===== src/rtl/vga_scan_ctrl.sv =====
// VGA raster timing generator: horizontal/vertical phase FSMs plus pixel/line counters.
// Build option VGA_PIXEL_DIV2_EN: one pixel every second clk; otherwise one pixel per clk.
module vga_scan_ctrl #(
  parameter int H_ACTIVE = 640,
  parameter int H_FP     = 16,
  parameter int H_SYNC   = 96,
  parameter int H_BP     = 48,
  parameter int V_ACTIVE = 480,
  parameter int V_FP     = 10,
  parameter int V_SYNC   = 2,
  parameter int V_BP     = 33
) (
  input  logic        clk,
  input  logic        reset,
  output logic [10:0] posx,
  output logic [10:0] posy,
  output logic        hsync,
  output logic        vsync,
  output logic        video_on,
  output logic        pix_tick,
  output logic        line_end,
  output logic        frame_end
);

  localparam int H_TOTAL = H_ACTIVE + H_FP + H_SYNC + H_BP;
  localparam int V_TOTAL = V_ACTIVE + V_FP + V_SYNC + V_BP;

  localparam logic [10:0] H_LAST       = 11'(H_TOTAL - 1);
  localparam logic [10:0] H_FP_START   = 11'(H_ACTIVE);
  localparam logic [10:0] H_SYNC_START = 11'(H_ACTIVE + H_FP);
  localparam logic [10:0] H_BP_START   = 11'(H_ACTIVE + H_FP + H_SYNC);

  localparam logic [10:0] V_LAST       = 11'(V_TOTAL - 1);
  localparam logic [10:0] V_FP_START   = 11'(V_ACTIVE);
  localparam logic [10:0] V_SYNC_START = 11'(V_ACTIVE + V_FP);
  localparam logic [10:0] V_BP_START   = 11'(V_ACTIVE + V_FP + V_SYNC);

  // State names carry an ST_ prefix because H_FP/H_SYNC/... are already parameters.
  typedef enum logic [1:0] {
    ST_H_ACT  = 2'd0,
    ST_H_FP   = 2'd1,
    ST_H_SYNC = 2'd2,
    ST_H_BP   = 2'd3
  } h_state_e;

  typedef enum logic [1:0] {
    ST_V_ACT  = 2'd0,
    ST_V_FP   = 2'd1,
    ST_V_SYNC = 2'd2,
    ST_V_BP   = 2'd3
  } v_state_e;

  h_state_e    h_state_q, h_state_d;
  v_state_e    v_state_q, v_state_d;
  logic [10:0] posx_q, posx_d;
  logic [10:0] posy_q, posy_d;
  logic        hsync_q, hsync_d;
  logic        vsync_q, vsync_d;
  logic        video_on_q, video_on_d;

`ifdef VGA_PIXEL_DIV2_EN
  logic phase_q, phase_d;

  always_comb begin
    phase_d = ~phase_q;
    if (reset) begin
      phase_d = 1'b0;
    end
  end

  always_ff @(posedge clk) begin
    phase_q <= phase_d;
  end

  assign pix_tick = phase_q;
`else
  assign pix_tick = 1'b1;
`endif

  // Combinational strobes; the reset gate keeps them quiet while reset is held.
  assign line_end  = pix_tick && (posx_q == H_LAST) && !reset;
  assign frame_end = line_end && (posy_q == V_LAST);

  always_comb begin
    posx_d    = posx_q;
    h_state_d = h_state_q;
    hsync_d   = hsync_q;
    if (pix_tick) begin
      posx_d = (posx_q >= H_LAST) ? 11'd0 : posx_q + 11'd1;
      unique case (h_state_q)
        ST_H_ACT:  if (posx_d == H_FP_START)   h_state_d = ST_H_FP;
        ST_H_FP:   if (posx_d == H_SYNC_START) h_state_d = ST_H_SYNC;
        ST_H_SYNC: if (posx_d == H_BP_START)   h_state_d = ST_H_BP;
        ST_H_BP:   if (posx_d == 11'd0)        h_state_d = ST_H_ACT;
        default:                               h_state_d = ST_H_ACT;
      endcase
      hsync_d = (h_state_d != ST_H_SYNC);
    end
    if (reset) begin
      posx_d    = 11'd0;
      h_state_d = ST_H_ACT;
      hsync_d   = 1'b1;
    end
  end

  always_comb begin
    posy_d    = posy_q;
    v_state_d = v_state_q;
    vsync_d   = vsync_q;
    if (line_end) begin
      posy_d = (posy_q >= V_LAST) ? 11'd0 : posy_q + 11'd1;
      unique case (v_state_q)
        ST_V_ACT:  if (posy_d == V_FP_START)   v_state_d = ST_V_FP;
        ST_V_FP:   if (posy_d == V_SYNC_START) v_state_d = ST_V_SYNC;
        ST_V_SYNC: if (posy_d == V_BP_START)   v_state_d = ST_V_BP;
        ST_V_BP:   if (posy_d == 11'd0)        v_state_d = ST_V_ACT;
        default:                               v_state_d = ST_V_ACT;
      endcase
      vsync_d = (v_state_d != ST_V_SYNC);
    end
    if (reset) begin
      posy_d    = 11'd0;
      v_state_d = ST_V_ACT;
      vsync_d   = 1'b1;
    end
  end

  // Derived from the next states so blanking lines up with the registered position.
  always_comb begin
    video_on_d = (h_state_d == ST_H_ACT) && (v_state_d == ST_V_ACT);
  end

  always_ff @(posedge clk) begin
    h_state_q  <= h_state_d;
    v_state_q  <= v_state_d;
    posx_q     <= posx_d;
    posy_q     <= posy_d;
    hsync_q    <= hsync_d;
    vsync_q    <= vsync_d;
    video_on_q <= video_on_d;
  end

  assign posx     = posx_q;
  assign posy     = posy_q;
  assign hsync    = hsync_q;
  assign vsync    = vsync_q;
  assign video_on = video_on_q;

endmodule


===== config.mk =====
export PLATFORM = ihp-sg13g2
export DESIGN_NAME = vga_scan_ctrl
export DESIGN_NICKNAME = d
export VERILOG_FILES = /design/src/rtl/vga_scan_ctrl.sv
export SDC_FILE = /design/constraint.sdc
export NUM_CORES = 1
export LEC_CHECK = 0
export BUFFER_PORTS_ARGS = -buffer_cell sg13g2_buf_2
export CAP_MARGIN = 20
export CORE_ASPECT_RATIO = 0.8
export CORE_UTILIZATION = 35
export DETAILED_ROUTE_END_ITERATION = 10
export PLACE_DENSITY = 0.61
export RECOVER_POWER = 50
export SYNTH_ARGS = -nofsm -noshare
export SYNTH_HDL_FRONTEND = slang
export SYNTH_SLANG_ARGS = --single-unit

===== constraint.sdc =====
create_clock -name clk -period 1.56 [get_ports clk]
set_clock_uncertainty 0.15 [all_clocks]
set_input_delay 0.234 -clock clk [delete_from_list [all_inputs] [get_ports clk]]
set_output_delay 0.234 -clock clk [all_outputs]
set_load 0.03 [all_outputs]

# Word level (Yosys, flattened, before mapping)
# Cells that the tools add are included.
[word_totals]
reg_bits = 29
[op_classes]
n_addsub = 2
order_cmp = 2
eq_ne = 16
n_mux = 16
reduce_logical = 10
[ops]
columns = ["cell", "n"]
rows = [
  ["$eq 11x10->1 const B", 5],
  ["$eq 11x9->1 const B", 3],
  ["$mux 2", 12],
  ["$add 11x1->11 const B", 2],
  ["$ge 11x10->1 const B", 2],
  ["$logic_not 11->1", 2],
  ["$mux 11", 2],
  ["$pmux 2 s4", 2],
  ["$eq 2x2->1 const B", 4],
  ["$logic_not 2->1", 4],
  ["$eq 2x1->1 const B", 2],
  ["$ne 2x2->1 const B", 2],
  ["$logic_and 1x1->1", 3],
  ["$logic_not 1->1", 1],
]

# Longest topological paths before layout
# Gate-level depths: netlist of the first run.
[logic_depth]
word_depth = 10
depth_mapped = 8
depth_no_buf = 6

# Worst setup path before layout of the first run
# Ideal clock, no wire load.
[synth_timing]
path_kind = "flip-flop to output port"
startpoint = "register posx_q[0], in the netlist posx[0]"
endpoint = "output port frame_end"
t_arrival_ns = 1.351
path_slack_ns = -0.175
path_stages_with_launch = 6
n_path_buf = 1
cell_sequence = "dfrbpq_1 > and4_2 > and4_1 > buf_8 > nand2_1 > nor4_1"
[synth_via]
elab_chain_len = 3
[synth_lines]
columns = ["item", "line_no", "source"]
rows = [
  ["start: declaration", "55", "logic [10:0] posx_q, posx_d;"],
  ["start signal: assignment", "136", "posx_q <= posx_d;"],
  ["$eq 11x10->1", "81", "assign line_end = pix_tick && (posx_q == H_LAST) && !reset;"],
  ["$logic_and 1x1->1", "81", ""],
  ["$logic_and 1x1->1", "82", "assign frame_end = line_end && (posy_q == V_LAST);"],
  ["end: declaration", "22", "output logic frame_end"],
]
# Every way passes these cells.

# Worst setup path in the final report of the first run
[layout_timing]
startpoint = "register posx_q[3], in the netlist posx[3]"
endpoint = "output port frame_end"
# The elaborated chain is that of the path after synthesis.

==> metrics.log, run 1 <==
INFO  metric nNetsFinal = around 260
INFO  metric synth-seq-cells = 27
INFO  metric power.leakage = 268 nW
INFO  metric hold_path.startpoint = reset
INFO  metric fanout_violations = 0
INFO  metric ios = 30
INFO  metric layout.area.seq = 1330 um^2
INFO  metric setup_repair_after_global_routing_missed_its_margin = true
INFO  metric setup_viol_count_final = 0
INFO  metric area_growth_from_synthesis_to_layout = 23.0%
INFO  metric wire_length_of_the_first_global_routing_pass = approximately 8400 um
INFO  metric routed_wire_length_per_instance = 21.2 um
INFO  metric final_common_cell = sg13g2_buf_1
INFO  metric crit_path_start = posx[3]$_SDFF_PP0_
INFO  metric cp_cell_sequence = and4_2, and4_2, nand2_2, nor4_2, buf_4
INFO  metric grt_start_max_net_pins = 9
INFO  metric regToRegStartpoint = posx[3]$_SDFF_PP0_
INFO  metric die-width = roughly 140 um
INFO  metric path_category_of_the_worst_min_delay_check = in2reg
INFO  metric globalRouteTotalUtil = 4.70%
INFO  metric worst_ep_required_time = 1.18 ns
INFO  metric cellPowerDensity = 354 nW/um^2
INFO  metric drt-vias-per-instance = 5.55
INFO  metric critPathCaptureType = output port
INFO  metric clock.fmax = 0.642 GHz
INFO  metric drive_above_1_share = 16.2%
INFO  metric place.detailed.instances = about 250
INFO  metric clk_root_buffer_cell = sg13g2_buf_4
INFO  metric worst-slew-pin-transition = ~0.20 ns
INFO  metric place_ws = ~0.10 ns
INFO  metric slowest_delay = approximately 0.21 ns
INFO  metric totalNegativeSetupSlack = 0 ns
INFO  metric synth_flop_cell = sg13g2_dfrbpq_1
INFO  metric multi_input_area = 1360 um^2
INFO  metric final_worst_slack = roughly 0.0029 ns
INFO  metric cts.sinks = 27
INFO  metric family_of_cells_with_the_greatest_summed_delay_on_the_critical_path = simple AND/OR/NAND/NOR gates
INFO  metric floorplan.core_area = 7580 um^2
INFO  metric instance_area_at_placement = between 3000 and 4000 um^2
INFO  metric cap_viol_max_count = 0
INFO  metric hold_viol_final = 0
INFO  metric design_area = 3510 um^2
INFO  metric place_hpwl = 4240 um
INFO  metric cts_htree_levels = 2
INFO  metric crit_slowest_cell = sg13g2_and4_2
INFO  metric ys.warnings.count = 1
INFO  metric synthDistinctLibCells = 34
INFO  metric fin_hold_ws = 0.160 ns
INFO  metric grt_remaining_overflow = 0
INFO  metric synth_sequential_area_ratio = 46.3%
INFO  metric drt_pass1_iterations = 4
INFO  metric clk-insertion-delay-late = 0.20 ns
INFO  metric critical_path.most_common_cell = sg13g2_and4_2
INFO  metric timing.slew.headroom = about nine tenths
INFO  metric max-clock-path-buffers = 2
INFO  metric netlist_area = ~2900 um^2
INFO  metric path_max_fanout = 5
INFO  metric die_h = between 100 and 150 um
INFO  metric final-max-slew-violation-count = 0
INFO  metric cp.arrival = 1.17 ns
INFO  metric grt_pass1_vias = 1,383
INFO  metric final.fill_count = 463
INFO  metric path_class = reg2out
INFO  metric tritoncts.num_buffers = 5
INFO  metric wirelength = around 5500 um
INFO  metric tritoncts = done
INFO  metric layout.cells.most_common_list = sg13g2_buf_1, sg13g2_tiehi, sg13g2_dfrbpq_1
INFO  metric worst-path-buf-inv = 1
INFO  metric synthCells = ~180
INFO  metric postSynthAreaPerCell = 15.8 um^2
INFO  metric floorplan.die_area = ~16,000 um^2
INFO  metric diodes = 0
INFO  metric post-route-drc-count = 0
INFO  metric worst_ir_drop_vdd = approximately 3.4 mV
INFO  metric category_of_the_worst_setup_path_launch_point = flip-flop
INFO  metric core.rowCount = 20
INFO  metric gpl.final_weighted_congestion = ~0.46
INFO  metric starting_density_of_the_core = a little under two fifths
INFO  metric count_of_non_filler_cells_in_the_finished_layout = between 200 and 300
INFO  metric period_share = 99.8%
INFO  metric drt_first_iter_violations = 48
INFO  metric power = 1.24 mW
INFO  metric numPortBuffers = 26
INFO  metric layout.core_utilization = between 40% and 50%
INFO  metric final_antenna_net_count = 0
INFO  metric clkTransAtPathRegs = roughly 0.050 ns
INFO  metric routed-via-count = 1,443
INFO  metric well_tap_count = 0
INFO  metric antenna_violations_before_repair = 0
INFO  metric run_status = finished clean
INFO  metric post-route-min-period = 1.56 ns
[worst paths after layout]
| check | endpoint | cells past startpoint | slack, ns |
|---|---|---|---|
| max | frame_end | 5 | 0.003 |
| min | hsync$_SDFF_PP1_ | 3 | 0.16 |
| max reg2reg | posy[3]$_SDFFE_PP0P_ | 7 | 0.10 |
| min reg2reg | posx[9]$_SDFF_PP0_ | 2 | 0.19 |
[power breakdown]
part	internal, mW	switching [mW]
Combinational	0.0113	0.0314
Sequential	0.929	0.00219
Clock	0.121	0.148
Total	1.06	0.181
[cell families (layout without fill, tap and decap cells)]
kind of cell	after synthesis	count (layout)	synth area share (%)
multiplexers	3	3	1.91
buffers and inverters	19	70	5.98
AO/OA/AOI/OAI	34	34	11.6
AND/OR/NAND/NOR	89	89	30.1
other	2	30	0.509
XOR/XNOR	7	7	3.56
flip-flops	27	27	46.3
[what timing repair did]
action / CTS / global route
endpoints found under the hold margin: 0 / 1
setup buffers: 1 / 5
setup endpoints to repair: 2 / 5
gates resized for setup: 2 / 9
hold buffers: 0 / 1
cloned: 0 / 0
pin swaps: 1 / 3
[tightest hold or removal path, delay by kind of cell]
| kind | cells | cell delay, ns |
|---|---|---|
| buffers and inverters | 2 | 0.16 |
| and+or+nand+nor | 1 | 0.05 |
[cell usage after synthesis (all sizes together), types with 4 or more instances]
cell type | number | share of area (%)
nand2 | 11 | 2.8
xnor2 | 4 | 2.0
nor2 | 20 | 5.1
o21ai | 14 | 4.5
nand2b | 6 | 2.1
nand3 | 10 | 3.2
nor2b | 4 | 1.3
nand4 | 4 | 1.5
buf | 10 | 4.3
inv | 9 | 1.7
a21oi | 14 | 4.5
or4 | 4 | 2.0
and2 | 8 | 2.5
nor3 | 8 | 3.1
nor4 | 5 | 2.3
dfrbpq | 27 | 46
and4 | 4 | 2.1
[final cells by class]
class,instances,area share [%]
clock buffers,5,2.07
multi-input cells,133,38.8
clock inverters,1,0.155
tie cells,30,6.20
inverters,9,1.45
repair buffers,55,13.4
flip-flops and latches,27,37.9
[state kept, by name, indices dropped and copies added, names as in the netlist]
| register | flops |
|---|---|
| v_state_q | 2 |
| vsync | 1 |
| video_on | 1 |
| h_state_q | 2 |
| posx | 10 |
| hsync | 1 |
| posy | 10 |
[per-layer routing]
metal / global-route usage [%] / wire length (um)
Metal2: 10.8 / 2870
Metal3: 8.21 / 2530
Metal4: 0 / 122
Metal5: 0 / 0
No activity file was read; power rests on OpenSTA's default activity.
==> run 2, diff against run 1 <==
clock period = 2 ns   (was 1.56 ns; I/O delays follow)
==> metrics.log, run 2 (synthesized netlist as in run 1, its figures left out) <==
INFO  metric critical_path.most_common_cell = sg13g2_and4_2
INFO  metric worst-slew-pin-transition = 0.195 ns (-0.00732 ns)
INFO  metric path_max_fanout = 7 (+2)
INFO  metric gpl.final_weighted_congestion = 0.454 (-1.2%)
INFO  metric metal3_routed_wirelength = 2380 um (-5.9%)
INFO  metric floorplan.core_area = 7580 um^2 (unchanged)
INFO  metric floorplan.die_area = 15,700 um^2 (unchanged)
INFO  metric clock.fmax = 0.543 GHz
INFO  metric run_status = finished clean
INFO  metric area_growth_from_synthesis_to_layout = 14.7%
INFO  metric die_h = 116 um (unchanged)
INFO  metric routed-via-count = 1,411 (-2.2%)
INFO  metric design_area = 3270 um^2 (-6.7%)
INFO  metric drt_pass1_iterations = 4 (unchanged)
INFO  metric hold_viol_final = 0 (unchanged)
INFO  metric slowest_delay = 0.26 ns (+0.05 ns)
INFO  metric place_hpwl = 4090 um (-3.6%)
INFO  metric worst_ep_required_time = 1.55 ns (+0.37 ns)
INFO  metric metal4_length = 74 um (-39%)
INFO  metric timing.slew.headroom = 92.2% (+0.29 points)
INFO  metric fanout_violations = 0 (unchanged)
INFO  metric totalNegativeSetupSlack = 0 ns (unchanged)
INFO  metric fin_hold_ws = 0.112 ns (-0.0482 ns)
INFO  metric place_ws = 0.346 ns (+0.244 ns)
INFO  metric worst_setup_slack_for_register_to_register_paths = 0.39 ns (+0.29 ns)
INFO  metric layout.cells.most_common_list = sg13g2_buf_1, sg13g2_tiehi, sg13g2_dfrbpq_1
INFO  metric path_class = reg2out
INFO  metric cp_capture_point = frame_end
INFO  metric wirelength = 5180 um (-6.1%)
INFO  metric routed_wire_length_per_instance = 21.6 um (+1.7%)
INFO  metric drive_above_1_share = 5.83% (-10 points)
INFO  metric setup_viol_count_final = 0 (unchanged)
INFO  metric setup_repair_after_global_routing_missed_its_margin = false
INFO  metric post-route-drc-count = 0 (unchanged)
INFO  metric die-width = 136 um (unchanged)
INFO  metric core.rowCount = 20 (unchanged)
INFO  metric grt_start_max_net_pins = 9 (unchanged)
INFO  metric regToRegStartpoint = posy[1]$_SDFFE_PP0P_
INFO  metric wire_length_of_the_first_global_routing_pass = 8340 um (-0.86%)
INFO  metric ios = 30 (unchanged)
INFO  metric post-route-min-period = 1.84 ns
INFO  metric r2r-end = video_on$_DFF_P_
INFO  metric drt-vias-per-instance = 5.88 (+5.9%)
INFO  metric globalRouteTotalUtil = 4.63% (-0.070 points)
INFO  metric critPathCaptureType = output port
INFO  metric instance_area_at_placement = 3240 um^2 (-3.1%)
INFO  metric grt_remaining_overflow = 0 (unchanged)
INFO  metric numPortBuffers = 26 (unchanged)
INFO  metric worst-path-buf-inv = 1 (unchanged)
INFO  metric cp_cell_sequence = and4_2, and4_2, nand2_1, nor4_1, buf_2
INFO  metric cts.sinks = 27 (unchanged)
INFO  metric period_share = 92.1%
INFO  metric cts_htree_levels = 2 (unchanged)
INFO  metric cap_viol_max_count = 0 (unchanged)
INFO  metric final_common_cell = sg13g2_buf_1
INFO  metric path_category_of_the_worst_min_delay_check = in2reg
INFO  metric final_antenna_net_count = 0 (unchanged)
INFO  metric postCtsSetupBuffers = 0 (-1)
INFO  metric worst-path-stages = 5 (unchanged)
INFO  metric nNetsFinal = 243 (-7.6%)
INFO  metric antenna_violations_before_repair = 0 (unchanged)
INFO  metric starting_density_of_the_core = 37.6% (unchanged)
INFO  metric worstRegToRegCells = 6 (-1)
INFO  metric cellPowerDensity = 295 nW/um^2 (-17%)
INFO  metric crit_path_start = posx[0]$_SDFF_PP0_
INFO  metric tritoncts = done
INFO  metric final-max-slew-violation-count = 0 (unchanged)
INFO  metric well_tap_count = 0 (unchanged)
INFO  metric count_of_cells_resized_by_post_cts_repair = 0 (-2)
INFO  metric family_of_cells_with_the_greatest_summed_delay_on_the_critical_path = simple AND/OR/NAND/NOR gates
INFO  metric max-clock-path-buffers = 2 (unchanged)
INFO  metric clk_root_buffer_cell = sg13g2_buf_4
INFO  metric crit_slowest_cell = sg13g2_and4_2
INFO  metric cp.arrival = 1.39 ns (+0.22 ns)
INFO  metric diodes = 0 (unchanged)
INFO  metric category_of_the_worst_setup_path_launch_point = flip-flop
INFO  metric worst_ir_drop_vdd = 1.93 mV (-44%)
INFO  metric tritoncts.num_buffers = 5 (unchanged)
INFO  metric drt_first_iter_violations = 36 (-25%)
INFO  metric power = 966 uW (-22%)
INFO  metric hold_buf_count_cts = 0 (unchanged)
INFO  metric clkTransAtPathRegs = 0.05 ns (about the same)
INFO  metric power.leakage = 277 nW (+3.2%)
INFO  metric wl_metal2 = 2730 um (-4.8%)
INFO  metric clk-insertion-delay-late = 0.20 ns (about the same)
INFO  metric final_worst_slack = 0.157 ns (+0.154 ns)
INFO  metric grt_pass1_vias = 1,407 (+1.7%)
## run 2: how the worst min path moves through the flow
stage,startpoint,end,slack (ns),cells after the start
finish,reset,posy[9]$_SDFFE_PP0P_,0.11,2
global route,reset,posx[6]$_SDFF_PP0_,0.12,2
CTS,reset,posy[9]$_SDFFE_PP0P_,0.11,2
detailed placement,posx[0]$_SDFF_PP0_,posx[0]$_SDFF_PP0_,0.17,1
global placement,posx[0]$_SDFF_PP0_,posx[0]$_SDFF_PP0_,0.16,1
floorplan,h_state_q[0]$_DFF_P_,h_state_q[1]$_DFF_P_,0.17,1
## run 2: layout make-up
cell class,count,area [um^2]
Fill cell,478,4310
Multi-Input combinational cell,133,1350
Sequential cell,27,1320
Timing Repair Buffer,35,259
Tie cell,30,218
Clock buffer,5,72.6
Inverter,9,49.0
Clock inverter,1,5.44
## run 2: through the flow
step	cells	util [%]
after floorplan	209	-
after global placement	234	42.7
after detailed placement	234	42.7
after CTS	240	43.7
after global routing	240	43.2
final	240	43.2
## run 2: power by group
group | switching, mW | internal, mW | total [mW]
clock network | 0.115 | 0.0941 | 0.210
logic | 0.0227 | 0.00570 | 0.0284
registers | 0.00370 | 0.724 | 0.728
## run 2: routing by layer
| layer | share of wire [%] | global-route usage, % | vias to the layer above |
|---|---|---|---|
| Metal1 | - | - | 743 |
| Metal5 | 0 | 0 | - |
| Metal3 | 46 | 7.91 | 27 |
| Metal4 | 1.4 | 0 | 0 |
| Metal2 | 53 | 10.9 | 641 |
==> run 3, diff against run 2 <==
ABC_AREA = 1   (was not set)
PLACE_DENSITY = 0.6   (was 0.61)
==> metrics.log, run 3 <==
INFO  metric run_status = finished clean
INFO  metric cts_htree_levels = 2 (unchanged)
INFO  metric core.rowCount = 21 (+5.0%)
INFO  metric ios = 30 (unchanged)
INFO  metric globalRouteTotalUtil = 4.80% (+0.17 points)
INFO  metric post-synth-top-count-cell = sg13g2_nor2_1
INFO  metric worstRegToRegCells = 12 (+6)
INFO  metric gpl.final_weighted_congestion = 0.454 (about the same)
INFO  metric numPortBuffers = 26 (unchanged)
INFO  metric final-max-slew-violation-count = 0 (unchanged)
INFO  metric die-width = 138 um (+1.9%)
INFO  metric place_hpwl = 4470 um (+9.3%)
INFO  metric hold_viol_final = 0 (unchanged)
INFO  metric post_synth_mux_area_share = 0% (-1.9 points)
INFO  metric synth_xor_area_share = 1.94% (-1.6 points)
INFO  metric timing.slew.headroom = 87.9% (-4.3 points)
INFO  metric fanout_violations = 0 (unchanged)
INFO  metric clock.fmax = 0.557 GHz (+2.7%)
INFO  metric synth-seq-cells = 27 (unchanged)
INFO  metric worst-slew-pin-transition = 0.302 ns (+0.108 ns)
INFO  metric layout.cells.most_common_list = sg13g2_nor2_1, sg13g2_buf_1, sg13g2_nand2_1
INFO  metric cap_viol_max_count = 0 (unchanged)
INFO  metric synth_sequential_area_ratio = 44.1% (-2.2 points)
INFO  metric worst_ep_required_time = 1.55 ns (about the same)
INFO  metric postCtsSetupBuffers = 0 (unchanged)
INFO  metric setup_viol_count_final = 0 (unchanged)
INFO  metric routed-via-count = 1,498 (+6.2%)
INFO  metric postSynthAreaPerCell = 13.2 um^2 (-16%)
INFO  metric tritoncts.num_buffers = 5 (unchanged)
INFO  metric synth_flop_cell = sg13g2_dfrbpq_1
INFO  metric path_class = reg2out
INFO  metric netlist_area = 3000 um^2 (+5.1%)
INFO  metric grt_start_max_net_pins = 9 (unchanged)
INFO  metric clk_root_buffer_cell = sg13g2_buf_4
INFO  metric wire_length_of_the_first_global_routing_pass = 8900 um (+6.7%)
INFO  metric fin_hold_ws = 0.156 ns (+0.0435 ns)
INFO  metric hold_path_stages = 1 (-1)
INFO  metric nNetsFinal = 297 (+22%)
INFO  metric clkTransAtPathRegs = 0.05 ns (about the same)
INFO  metric starting_density_of_the_core = 36.6% (-1.0 points)
INFO  metric power.leakage = 294 nW (+6.2%)
INFO  metric routed_wire_length_per_instance = 18.7 um (-13%)
INFO  metric well_tap_count = 0 (unchanged)
INFO  metric post-route-drc-count = 0 (unchanged)
INFO  metric drt-vias-per-instance = 5.10 (-13%)
INFO  metric max-clock-path-buffers = 2 (unchanged)
INFO  metric grt_remaining_overflow = 0 (unchanged)
INFO  metric category_of_the_worst_setup_path_launch_point = flip-flop
INFO  metric hold_buf_count_cts = 0 (unchanged)
INFO  metric clk-insertion-delay-late = 0.19 ns (about the same)
INFO  metric critPathCaptureType = output port
INFO  metric cp.arrival = 1.34 ns (-0.05 ns)
INFO  metric area_growth_from_synthesis_to_layout = 17.0%
INFO  metric drive_above_1_share = 9.18% (+3.4 points)
INFO  metric grt_pass1_vias = 1,567 (+11%)
INFO  metric drt_pass1_iterations = 4 (unchanged)
INFO  metric die_h = 118 um (+1.7%)
INFO  metric count_of_cells_resized_by_post_cts_repair = 0 (unchanged)
INFO  metric cts.sinks = 27 (unchanged)
INFO  metric path_category_of_the_worst_min_delay_check = reg2reg
INFO  metric power = 957 uW (-0.97%)
INFO  metric floorplan.die_area = 16,300 um^2 (+3.6%)
INFO  metric floorplan.core_area = 8190 um^2 (+8.0%)
INFO  metric regToRegStartpoint = posy[8]$_SDFFE_PP0P_
INFO  metric post-route-min-period = 1.79 ns (-0.0485 ns)
INFO  metric diodes = 0 (unchanged)
INFO  metric period_share = 89.7% (-2.4 points)
INFO  metric path_max_fanout = 7 (unchanged)
INFO  metric drt_first_iter_violations = 35 (-2.8%)
INFO  metric wirelength = 5500 um (+6.1%)
INFO  metric synth_top_area_share = 44.1% (-2.2 points)
INFO  metric tritoncts = done
INFO  metric crit_path_start = posx[0]$_SDFF_PP0_
INFO  metric worst_ir_drop_vdd = 2.53 mV (+31%)
INFO  metric synth_simple_gate_area_share = 36.2% (+6.2 points)
INFO  metric synthDistinctLibCells = 26 (-24%)
INFO  metric synthCells = 227 (+25%)
INFO  metric cellPowerDensity = 273 nW/um^2 (-7.6%)
INFO  metric yosysTopAreaCell = sg13g2_dfrbpq_1
INFO  metric worst_setup_slack_for_register_to_register_paths = 0.26 ns (-0.13 ns)
INFO  metric antenna_violations_before_repair = 0 (unchanged)
INFO  metric synth_common_cells = sg13g2_nor2_1, sg13g2_nand2_1, sg13g2_inv_1
INFO  metric hold_path.startpoint = posx[0]$_SDFF_PP0_
INFO  metric synth_comb_area_leader = simple AND/OR/NAND/NOR gates
INFO  metric ys.warnings.count = 1 (unchanged)
INFO  metric synth_top_area_cells = sg13g2_dfrbpq_1, sg13g2_nor2_1, sg13g2_nand2_1
INFO  metric synth_compound_gate_area_share = 8.71% (-2.9 points)
INFO  metric final_antenna_net_count = 0 (unchanged)
[run 3: final timing paths]
kind                              to
setup reg to reg    video_on$_DFF_P_
hold / removal    posx[0]$_SDFF_PP0_
setup / recovery           frame_end
hold reg to reg   posx[0]$_SDFF_PP0_
[run 3: worst max-delay path: stages (launching register included)]
cell and delay [ns]:
sg13g2_dfrbpq_1 0.22, sg13g2_nand3_1 0.14, sg13g2_nor3_2 0.17, sg13g2_nand2_1 0.08, sg13g2_nor2_1 0.10, sg13g2_inv_2 0.08, sg13g2_nor2_2 0.06, sg13g2_inv_1 0.07
sg13g2_nor4_2 0.09, sg13g2_buf_2 0.14
[run 3: report_power, final]
group	total, mW	switching [mW]	internal [mW]
clock network	0.204	0.110	0.0940
registers	0.726	0.00238	0.723
logic	0.0265	0.0218	0.00473
[run 3: cell type report]
class	count	area, um^2
repair buffers	39	290
multi-input cells	158	1410
fillers	560	4680
clock buffers	5	72.6
clock inverters	1	5.44
inverters	34	189
tie cells	30	218
flip-flops and latches	27	1320
[run 3: metrics by stage]
stage	instances	TNS, ns	worst slack (ns)	instance area (um^2)	utilization [%]
after floorplan	255	0	0.122	3210	-
after global placement	280	0	0.239	3420	41.7
after detailed placement	280	0	0.261	3420	41.7
after CTS	286	0	0.0936	3500	42.7
after global routing	294	-0.000183	-0.000183	3510	42.8
final	294	0	0.206	3510	42.8
[run 3: cells by family (layout without fill, tap and decap cells)]
group / Yosys count / in the layout
simple gates: 127 / 127
buf+inv: 40 / 79
compound gates: 27 / 27
flops: 27 / 27
xor+xnor: 4 / 4
other cells: 2 / 30
[run 3: per-layer routing]
metal	routed length, um	track usage [%]
Metal2	2810	11.0
Metal3	2620	8.53
Metal4	71	0
Metal5	0	0
